## config.mk

```make
export PLATFORM = asap7
export DESIGN_NAME = chip8_timer_regs
export DESIGN_NICKNAME = d
export VERILOG_FILES = /design/src/rtl/chip8_timer_regs_pkg.sv /design/src/rtl/chip8_tone_gen.sv /design/src/rtl/chip8_timer_regs.sv
export SDC_FILE = /design/constraint.sdc
export NUM_CORES = 1
export LEC_CHECK = 0
export BUFFER_PORTS_ARGS = -buffer_cell BUFx2_ASAP7_75t_R
export CAP_MARGIN = 40
export CELL_PAD_IN_SITES_DETAIL_PLACEMENT = 0
export CELL_PAD_IN_SITES_GLOBAL_PLACEMENT = 1
export CORE_UTILIZATION = 35
export CORNER = WC
export CTS_BUF_LIST = BUFx2_ASAP7_75t_R
export CTS_CLUSTER_DIAMETER = 20
export CTS_CLUSTER_SIZE = 14
export DETAILED_ROUTE_END_ITERATION = 12
export GPL_TIMING_DRIVEN = 0
export PLACE_DENSITY = 0.64
export SYNTH_ARGS = -nofsm -noshare
export SYNTH_HDL_FRONTEND = slang
export SYNTH_SLANG_ARGS = --single-unit
```

## constraint.sdc

```tcl
# times in ps, capacitances in fF
create_clock -name clk -period 762 [get_ports clk]
set_input_delay 76.2 -clock clk [delete_from_list [all_inputs] [get_ports clk]]
set_output_delay 76.2 -clock clk [all_outputs]
set_load 0.5 [all_outputs]
```

## src/rtl/chip8_timer_regs_pkg.sv

```systemverilog
// Shared CHIP-8 timer definitions, used by the tick generator, CPU and timer block.
package chip8_timer_regs_pkg;

    // Width of the delay and sound timers.
    localparam int unsigned TIMER_W = 8;

    // Rate of the timer tick pulse.
    localparam int unsigned TICK_HZ = 60;

    // Clocks per buzzer half-period for a given system clock and tone.
    function automatic int unsigned half_period(input int unsigned clock_hz,
                                                input int unsigned tone_hz);
        return clock_hz / (2 * tone_hz);
    endfunction

endpackage

```

## src/rtl/chip8_tone_gen.sv

```systemverilog
// Square-wave tone generator: toggles out every HALF_PER clocks while enabled.
// Disabled forces out low and reloads the counter, so every tone starts with a full low half-period.
module chip8_tone_gen #(
    parameter int unsigned HALF_PER = 5
) (
    input  logic clk,
    input  logic rst_n,
    input  logic enable,
    output logic out
);

    localparam logic [31:0] Reload = 32'(HALF_PER - 1);

    logic [31:0] cnt_q, cnt_d;
    logic        out_q, out_d;

    // Next-state: count down while enabled, toggle and reload on reaching zero.
    always_comb begin
        cnt_d = Reload;
        out_d = 1'b0;
        if (enable) begin
            if (cnt_q == 32'd0) begin
                cnt_d = Reload;
                out_d = ~out_q;
            end else begin
                cnt_d = cnt_q - 32'd1;
                out_d = out_q;
            end
        end
    end

    // Counter and toggle flop with synchronous reset.
    always_ff @(posedge clk) begin
        if (!rst_n) begin
            cnt_q <= Reload;
            out_q <= 1'b0;
        end else begin
            cnt_q <= cnt_d;
            out_q <= out_d;
        end
    end

    assign out = out_q;

endmodule

```

## src/rtl/chip8_timer_regs.sv

```systemverilog
// CHIP-8 delay and sound timers: loaded by the CPU, decremented by the 60 Hz tick,
// with a buzzer tone while the sound timer is non-zero.
module chip8_timer_regs
    import chip8_timer_regs_pkg::*;
#(
    parameter int unsigned CLOCK_HZ = 12000000,
    parameter int unsigned TONE_HZ  = 440
) (
    input  logic               clk,
    input  logic               rst_n,
    input  logic               tick_60hz,
    input  logic               wr_dt,
    input  logic               wr_st,
    input  logic [TIMER_W-1:0] wr_data,
    output logic [TIMER_W-1:0] dt_value,
    output logic [TIMER_W-1:0] st_value,
    output logic               sound_active,
    output logic               dt_expired,
    output logic               buzzer
);

    localparam int unsigned HALF_PER = half_period(CLOCK_HZ, TONE_HZ);
    localparam logic [TIMER_W-1:0] TimerOne = TIMER_W'(1);

    logic [TIMER_W-1:0] dt_q, dt_d;
    logic [TIMER_W-1:0] st_q, st_d;
    logic               expired_q, expired_d;

    // Write beats tick for the same timer; a zero timer never wraps.
    always_comb begin
        dt_d = dt_q;
        st_d = st_q;
        if (wr_dt) begin
            dt_d = wr_data;
        end else if (tick_60hz && (dt_q != '0)) begin
            dt_d = dt_q - TimerOne;
        end
        if (wr_st) begin
            st_d = wr_data;
        end else if (tick_60hz && (st_q != '0)) begin
            st_d = st_q - TimerOne;
        end
        // Only a real tick-driven 1->0 transition counts as expiry.
        expired_d = tick_60hz && !wr_dt && (dt_q == TimerOne);
    end

    // Timer registers and expiry pulse flop.
    always_ff @(posedge clk) begin
        if (!rst_n) begin
            dt_q      <= '0;
            st_q      <= '0;
            expired_q <= 1'b0;
        end else begin
            dt_q      <= dt_d;
            st_q      <= st_d;
            expired_q <= expired_d;
        end
    end

    assign dt_value     = dt_q;
    assign st_value     = st_q;
    assign dt_expired   = expired_q;
    assign sound_active = (st_q != '0);

    chip8_tone_gen #(
        .HALF_PER (HALF_PER)
    ) u_tone_gen (
        .clk    (clk),
        .rst_n  (rst_n),
        .enable (sound_active),
        .out    (buzzer)
    );

endmodule

```

# ---- After elaboration in Yosys (flattened, before gate mapping)
# Index checks and enable logic that the tools add are counted.
dict set report word_totals {
  output_inout_bits 19
  register_bits 50
}
dict set report classes {
  muxes 4
  n_addsub 3
  n_eq_ne 1
  n_reduce_logical 12
  bitwise_logic 3
}
# operator n
set ops {}
lappend ops {{$logic_not A32 Y1} 1}
lappend ops {{$mux W8} 4}
lappend ops {{$sub A32 B1 Y32 const B} 1}
lappend ops {{$reduce_bool A8 Y1} 2}
lappend ops {{$sub A8 B1 Y8 const B} 2}
lappend ops {{$eq A8 B1 Y1 const B} 1}
lappend ops {{$logic_and A1 B1 Y1} 4}
lappend ops {{$reduce_bool A2 Y1} 2}
lappend ops {{$not A1 Y1} 3}
lappend ops {{$reduce_or A3 Y1} 1}
lappend ops {{$reduce_and A2 Y1} 1}
lappend ops {{$logic_not A1 Y1} 1}

# ---- Logic depth before layout (Yosys ltp)
# Gate-level depths: netlist (run 1).
dict set report depth {
  word_depth 4
  ltp_mapped 8
  mapped_depth_nobuf 5
}

# ---- By module
# A second synthesis (run 1) with hierarchy kept.
dict set report unflattened {
  cells_unflattened 311
  hier_area_um2 42.515
}
# module seq_area_each_um2 area_each_um2 cells_each n_inst
set modules_own_cells {}
lappend modules_own_cells {chip8_tone_gen 9.623 25.209 161 1}
lappend modules_own_cells {chip8_timer_regs 4.957 17.306 150 1}

# ---- Worst setup path before layout (run 1)
# No wires, ideal clock.
dict set report synth_timing {
  path_type {register to register}
  startpoint {reg u_tone_gen.cnt_q[0]}
  endpoint {reg u_tone_gen.out_q (netlist: u_tone_gen.out)}
  slack_ps 317.4
  arrival_ps 417.1
  path_stages_with_launch 8
  setup_time_ps 27.6
  path_cell_list {DFFHQNx1 AND4x2 AND4x2 AND4x1 BUFx6f AND3x1 OA211x2 BUFx2}
}
dict set report synth_between {
  elab_chain_len 1
}
# item line
set synth_rtl {}
lappend synth_rtl {{start: declaration} chip8_tone_gen.sv:14} ;# logic [31:0] cnt_q, cnt_d;
lappend synth_rtl {{start signal: assignment} chip8_tone_gen.sv:35} ;# cnt_q <= Reload;
lappend synth_rtl {{start signal: assignment} chip8_tone_gen.sv:38} ;# cnt_q <= cnt_d;
lappend synth_rtl {{$logic_not A32 Y1} chip8_tone_gen.sv:22} ;# if (cnt_q == 32'd0) begin
lappend synth_rtl {{end signal: assignment} chip8_tone_gen.sv:39} ;# out_q <= out_d;
lappend synth_rtl {{end: declaration} chip8_tone_gen.sv:15} ;# logic out_q, out_d;
# No other way between the ends.
# A chain may end at the register's enable or synchronous reset.

# ---- Worst setup path in the final report (run 1)
dict set report layout_timing {
  startpoint {reg u_tone_gen.cnt_q[0]}
  endpoint {reg u_tone_gen.cnt_q[8]}
}
dict set report layout_between {
  elab_chain_len 2
  word_cells_on_any_way 3
  classes_between {add/sub: 1; reduce/logical: 2}
}
# item
set layout_rtl {}
lappend layout_rtl {{parallel branches: the longest is 2 deep, another holds $sub A32 B1 Y32}}
# Several ways; the timed one is not identified.

==> qor.yml, run 1 <==
outcome:
  outcome: "completed"
yosys:
  synthSimpleGateAreaFrac_pct: 29.3
  yosys_warnings: 1
  syn_inst: 280
  synth_area_per_cell_sq_um: 0.136
  yosysTopAreaCellShare_pct: 38.2
  yosysSeqAreaShare_pct: 38.2
  yosysTopAreaCell: "DFFHQNx1"
  synth_area_leaders: "DFFHQNx1 38%, XNOR2x2 9.7%, AND4x1 5.6%"
  synth-adder-area-share_pct: 0
  ys_ff_latch: 50
  synth_compound_area_share_pct: 14.6
  synth_nets: 293
  synthXorXnorAreaFrac_pct: 11.4
  syn-cell-area_sq_um: 38.1
  synth.distinct_cells: 25
  synth_comb_area_leader: "simple AND/OR/NAND/NOR gates"
sta:
  slew_headroom_pct: 63.9
  whs_ps: 11.2
  fin_setup_tns_ps: 0
  fin_skew_ps: 10.9
  hold_viol_final: 0
  setup_violations: 0
  min_period_ps: 477
  rsz0062_at_grt: "no"
  worst_slack_ps: 285
  tightest_slew_ps: 115
  max_freq_mhz: 2090
  finalMaxSlewViolations: 0
  post-route-period-util_pct: 62.7
route:
  m3_length_um: 304
  wl_m4_um: 28
  dr.pass1.iters: 2
  via_count: 2538
  ant_nets: 0
  wirelength_um: 686
  drc: 0
  vias_per_cell: 6.44
  drtIter0Drc: 29
  drt-m2-wl_um: 331
  wl_per_cell_um: 1.74
clock_tree:
  cts_tree: "done"
  clk_pin_slew_ps: 75
  cts.repair.resized: 0
  clockBufferDepth: 2
  cts_buffers: 5
  clkSinkCount: 50
  cts_setup_buffers: 0
  cts-root-buf: "BUFx2"
  hold_buffers: 0
  clk_latency_ps: 87
  h-tree-depth: 2
global_routing:
  track_usage_pct: 5.65
  overflow: 0
  grt_pass1_wl_um: 1130
  grt_pass1_vias: 2394
  grt_max_degree: 17
setup_path:
  critical_path_class: "reg -> reg"
  critPathTopFamily: "simple AND/OR/NAND/NOR gates"
  required_ps: 828
  worstPathCellList: "AND4x2 -> AND4x2 -> AND4x1 -> BUFx6f -> AOI21x1 -> BUFx3 -> NAND2x1"
  worstReg2RegStart: "u_tone_gen.cnt_q[0]"
  crit_buf_inv: 2
  r2r_setup_slack_ps: 285
  reg2reg_depth: 7
  worstPathArrival_ps: 544
  start_kind: "flip-flop"
  crit_slowest_cell: "DFFHQNx1"
  startpoint: "u_tone_gen.cnt_q[0]"
  r2r-end: "u_tone_gen.cnt_q[8]"
  crit_path_max_fanout: 10
  cp_slowest_stage_delay_ps: 115
  cp-end-kind: "flip-flop"
  critPathMostFrequentCell: "AND4x2"
power_and_ir_drop:
  seqPwrFrac_pct: 56.2
  p_switching_mw: 0.0345
  irDropWorstVdd_v: 0.00104
  p_comb_share_pct: 20.8
  cellPowerDensity_nw_per_um2: 2780
  p_int_mw: 0.0850
  switching_share_pct: 28.7
  p_clk_share_pct: 22.9
  total_power_mw: 0.120
  p_leak_nw: 592
place:
  dp_slack_ps: 292
  postPlaceCellArea_sq_um: 42.5
  post-place-cells: 386
  port_buffers: 30
  hpwlAfterDp_um: 510
  place_congestion: 0.530
min_path:
  hold_class: "in -> reg"
  worstHoldStart: "wr_data[7]"
  whs_endpoint: "st_value[7]"
  hold_depth: 3
final_layout:
  fill_cells: 547
  layout.nets: 330
  syn_to_final_growth_pct: 13.2
  antenna_cells: 0
  seqCellArea_sq_um: 14.6
  multi_input_area_sq_um: 21.1
  drive_above_1_share_pct: 44.0
  final_cells: 394
  finalInstanceArea_sq_um: 43.1
  post-route-util_pct: 40.6
die:
  io_pins: 32
  initial_utilization_pct: 35.8
  rows: 38
  coreArea_sq_um: 106
  die_w_um: 12.4
  die_h_um: 12.4
  dieArea_sq_um: 155
job:
  drv_cap: 0
## routing by layer
| layer | track usage [%] | vias up | share of wire [%] |
|---|---|---|---|
| M1 | - | 1048 | - |
| M2 | 14.3 | 1379 | 48 |
| M3 | 10.2 | 85 | 44 |
| M4 | 1.45 | 26 | 4.1 |
| M5 | 1.80 | 0 | 3.1 |
| M6 | 0 | 0 | 0 |
| M7 | 0 | - | 0 |
## synthesized netlist by cell type
library cell,number
OA211x2,5
BUFx6f,2
OR3x1,7
NAND2x1,12
AND5x1,12
AND4x1,21
BUFx3,1
AND2x4,6
BUFx2,12
AND3x1,19
AOI211x1,1
INVx1,22
XOR2x2,4
AND2x2,24
AO32x1,2
OR2x2,4
AND4x2,2
AO21x1,10
DFFHQNx1,50
OA21x2,18
NOR2x1,3
XNOR2x2,23
NAND3x1,3
AOI21x1,16
BUFx12f,1
## registers in the layout, indices dropped and copies added, names as in the netlist
signal and cells:
u_tone_gen.cnt_q 32, dt_value 8, st_value 8, dt_expired 1, u_tone_gen.out 1
## final cells by class
type / count / share of cell area [%]
Clock inverter: 3 / 0.575
Inverter: 22 / 2.23
Buffer: 16 / 3.51
Timing Repair Buffer: 30 / 5.07
Sequential cell: 50 / 33.8
Tap cell: 76 / 5.14
Clock buffer: 5 / 0.845
Multi-Input combinational cell: 192 / 48.8
## cell families after synthesis
logic type | after synthesis
xor gates and xnor gates | 27
and+or+nand+nor | 113
AOI/OAI and AO/OA | 52
DFF | 50
buffers and inverters | 38
## placed cells by master, fill, tap and decap left out, types with 2 or more instances in the layout
cell	n
DFFHQNx1	50
BUFx2	47
AND2x2	24
XNOR2x2	23
INVx1	22
AND4x1	21
AND3x1	19
OA21x2	18
AOI21x1	16
NAND2x1	12
AND5x1	12
AO21x1	10
OR3x1	7
AND2x4	6
OA211x2	5
OR2x2	4
XOR2x2	4
NAND3x1	3
NOR2x1	3
AO32x1	2
AND4x2	2
BUFx6f	2
## worst max path at each step
stage               slack [ps]  cells past startpoint              endpoint
finish                     285                      7   u_tone_gen.cnt_q[8]
global route               267                      7  u_tone_gen.cnt_q[12]
CTS                        281                      7  u_tone_gen.cnt_q[12]
detailed placement         292                      8  u_tone_gen.cnt_q[25]
global placement           293                      8  u_tone_gen.cnt_q[26]
floorplan                  317                      7        u_tone_gen.out
## power groups by stage
stage	logic [mW]	clock network, mW	registers (mW)
after CTS	0.0253	0.0286	0.0676
after floorplan	0.0201	0	0.0695
final	0.0250	0.0275	0.0675
after detailed placement	0.0252	0	0.0700
after global routing	0.0264	0.0301	0.0679
after global placement	0.0252	0	0.0700
## worst reg2reg max path: stages, from the launching register on
cell	delay, ps
DFFHQNx1	115
AND4x2	83
AND4x2	73
AND4x1	55
BUFx6f	33
AOI21x1	21
BUFx3	50
NAND2x1	29
Power figures use the tool's default switching activity.
==> run 2, diff against run 1 <==
Settings changed: ABC_AREA set to 1.
Clock period 762 ps to 440 ps, I/O delays scaled along.
==> qor.yml, run 2 <==
setup_path:
  required_ps: 516
  cp_slowest_stage_delay_ps: 110
  worstPathArrival_ps: 500
  worstPathCellList: "NAND2x1 -> NOR2x1 -> NAND2x1 -> AOI21x1 -> BUFx2 -> AND2x2 -> AOI211x1 -> BUFx2"
  crit_buf_inv: 2
  critPathTopFamily: "simple AND/OR/NAND/NOR gates"
  start_kind: "flip-flop"
  crit_slowest_cell: "DFFHQNx1"
  cp-end-kind: "flip-flop"
  critical_path_class: "reg -> reg"
  crit_path_max_fanout: 10
final_layout:
  final_cells: 569
  fill_cells: 731
  antenna_cells: 0
  largest_reg_flops: 32
  post-route-util_pct: 43.3
  layout.nets: 497
  layout_common_cells: "94 x BUFx2, 74 x NAND2x1, 55 x NOR2x1"
  drive_above_1_share_pct: 33.2
  largest-register: "u_tone_gen.cnt_q"
  syn_to_final_growth_pct: 19.3
  final_common_cell: "BUFx2"
yosys:
  ys_async_sr_fraction_pct: 0
  synth_area_per_cell_sq_um: 0.121
  ys_top_cells_by_count: "74 x NAND2x1, 58 x NOR2x1, 50 x DFFHQNx1, 40 x INVx1, 39 x AOI21x1"
  yosysTopAreaCell: "DFFHQNx1"
  synth_flop_cell: "DFFHQNx1"
  synth_nets: 408
  synth.most_common_cell: "NAND2x1"
  syn_inst: 395
  ys_ff_latch: 50
  yosysTopAreaCellShare_pct: 30.5
  synth_area_leaders: "DFFHQNx1 31%, NAND2x1 14%, NOR2x1 11%"
  yosysSeqAreaShare_pct: 30.5
  synth.distinct_cells: 27
  yosys_warnings: 1
  syn-cell-area_sq_um: 47.8
global_routing:
  grt_pass1_vias: 3128
  grt_max_degree: 17
  grt_pass1_wl_um: 1450
  overflow: 0
  track_usage_pct: 5.97
outcome:
  outcome: "completed"
clock_tree:
  clockBufferDepth: 2
  clk_pin_slew_ps: 74
  h-tree-depth: 2
  cts_tree: "done"
  clkSinkCount: 50
  cts-root-buf: "BUFx2"
  cts_buffers: 5
  clk_latency_ps: 94
place:
  hpwlAfterDp_um: 693
  place_congestion: 0.513
  port_buffers: 29
  post-place-cells: 508
power_and_ir_drop:
  cellPowerDensity_nw_per_um2: 4060
  irDropWorstVdd_v: 0.00148
  p_leak_nw: 686
route:
  drtIter0Drc: 42
  wl_per_cell_um: 1.56
  drt-m2-wl_um: 383
  vias_per_cell: 5.81
  ant_nets: 0
  via_count: 3304
  drc: 0
  wirelength_um: 885
  m3_length_um: 431
  wl_m4_um: 48
  dr.pass1.iters: 3
die:
  io_pins: 32
  dieArea_sq_um: 187
  coreArea_sq_um: 132
  initial_utilization_pct: 36.3
  die_h_um: 13.7
  die_w_um: 13.7
  rows: 42
sta:
  rsz0062_at_grt: "yes"
  fin_skew_ps: 11.8
  hold_viol_final: 0
  post-route-period-util_pct: 96.2
  setup_violations: 0
  min_period_ps: 423
  finalMaxSlewViolations: 0
  fin_setup_tns_ps: 0
  tightest_slew_ps: 118
  max_freq_mhz: 2360
  slew_headroom_pct: 63.2
min_path:
  hold_class: "in -> reg"
job:
  drv_cap: 0
## run 2: worst paths after layout
check        slack [ps]                start  cells past startpoint                   to
max                  17          dt_value[0]                      8          dt_value[3]
max reg2reg          17          dt_value[0]                      8          dt_value[3]
min                   7                wr_dt                      3          dt_value[7]
min reg2reg          97  u_tone_gen.cnt_q[5]                      2  u_tone_gen.cnt_q[5]
## run 2: routing by layer
metal	GRT usage, %	vias up	part of all wire [%]
M1	-	1424	-
M2	13.6	1761	43
M3	11.6	96	49
M4	1.98	23	5.4
M5	1.91	0	2.3
M6	0	0	0
M7	0	-	0
## run 2: cells by family (layout without fill, tap and decap cells)
group                     Yosys count  in the layout  share of synthesized area, %
AOI/OAI and AO/OA                  81             81                          18.0
DFF                                50             50                          30.5
and+or+nand+nor                   197            197                          40.2
buffers and inverters              52            142                          6.29
xor gates and xnor gates           15             15                          5.04
## run 2: metrics by stage
step / area [sq um] / hold WS [ps] / power (mW) / worst slack [ps]
6_report: 57.0 / 7.18 / 0.232 / 16.6
5_1_grt: 57.0 / 0.00162 / 0.241 / -2.85
4_1_cts: 54.5 / 0.549 / 0.232 / 0.400
3_5_place_dp: 52.3 / 90.4 / 0.182 / -7.56
3_3_place_gp: 52.3 / 90.5 / 0.182 / -6.12
2_1_floorplan: 47.8 / 45.3 / 0.171 / 26.7
## run 2: area by class of cell
| cell class | count | area [sq um] | share of cell area, % |
|---|---|---|---|
| clock buffer | 5 | 0.365 | 0.640 |
| buffer | 10 | 1.12 | 1.97 |
| tap | 84 | 2.45 | 4.30 |
| multi-input combinational | 293 | 30.4 | 53.3 |
| timing repair buffer | 82 | 5.98 | 10.5 |
| clock inverter | 3 | 0.248 | 0.435 |
| inverter | 42 | 1.88 | 3.30 |
| sequential | 50 | 14.6 | 25.6 |
## run 2: power breakdown
part	internal, mW	switching [mW]	total, mW
Combinational	0.0300	0.0338	0.0644
Sequential	0.112	0.00539	0.118
Clock	0.0121	0.0370	0.0491
Total	0.155	0.0762	0.232
## run 2: worst reg2reg max path, stage delays in order, from the launching register on
cell and delay [ps]:
DFFHQNx1 110, NAND2x1 42, NOR2x1 45, NAND2x1 38, AOI21x1 21, BUFx2 56, AND2x2 43, AOI211x1 21
BUFx2 30
## run 2: timing repair
action	in CTS	in global routing
gates cloned	0	0
endpoints found under the setup margin	24	30
hold buffers	13	3
gates resized for setup	0	3
hold endpoints to repair	10	2
setup buffers	8	29
pin swaps	2	2
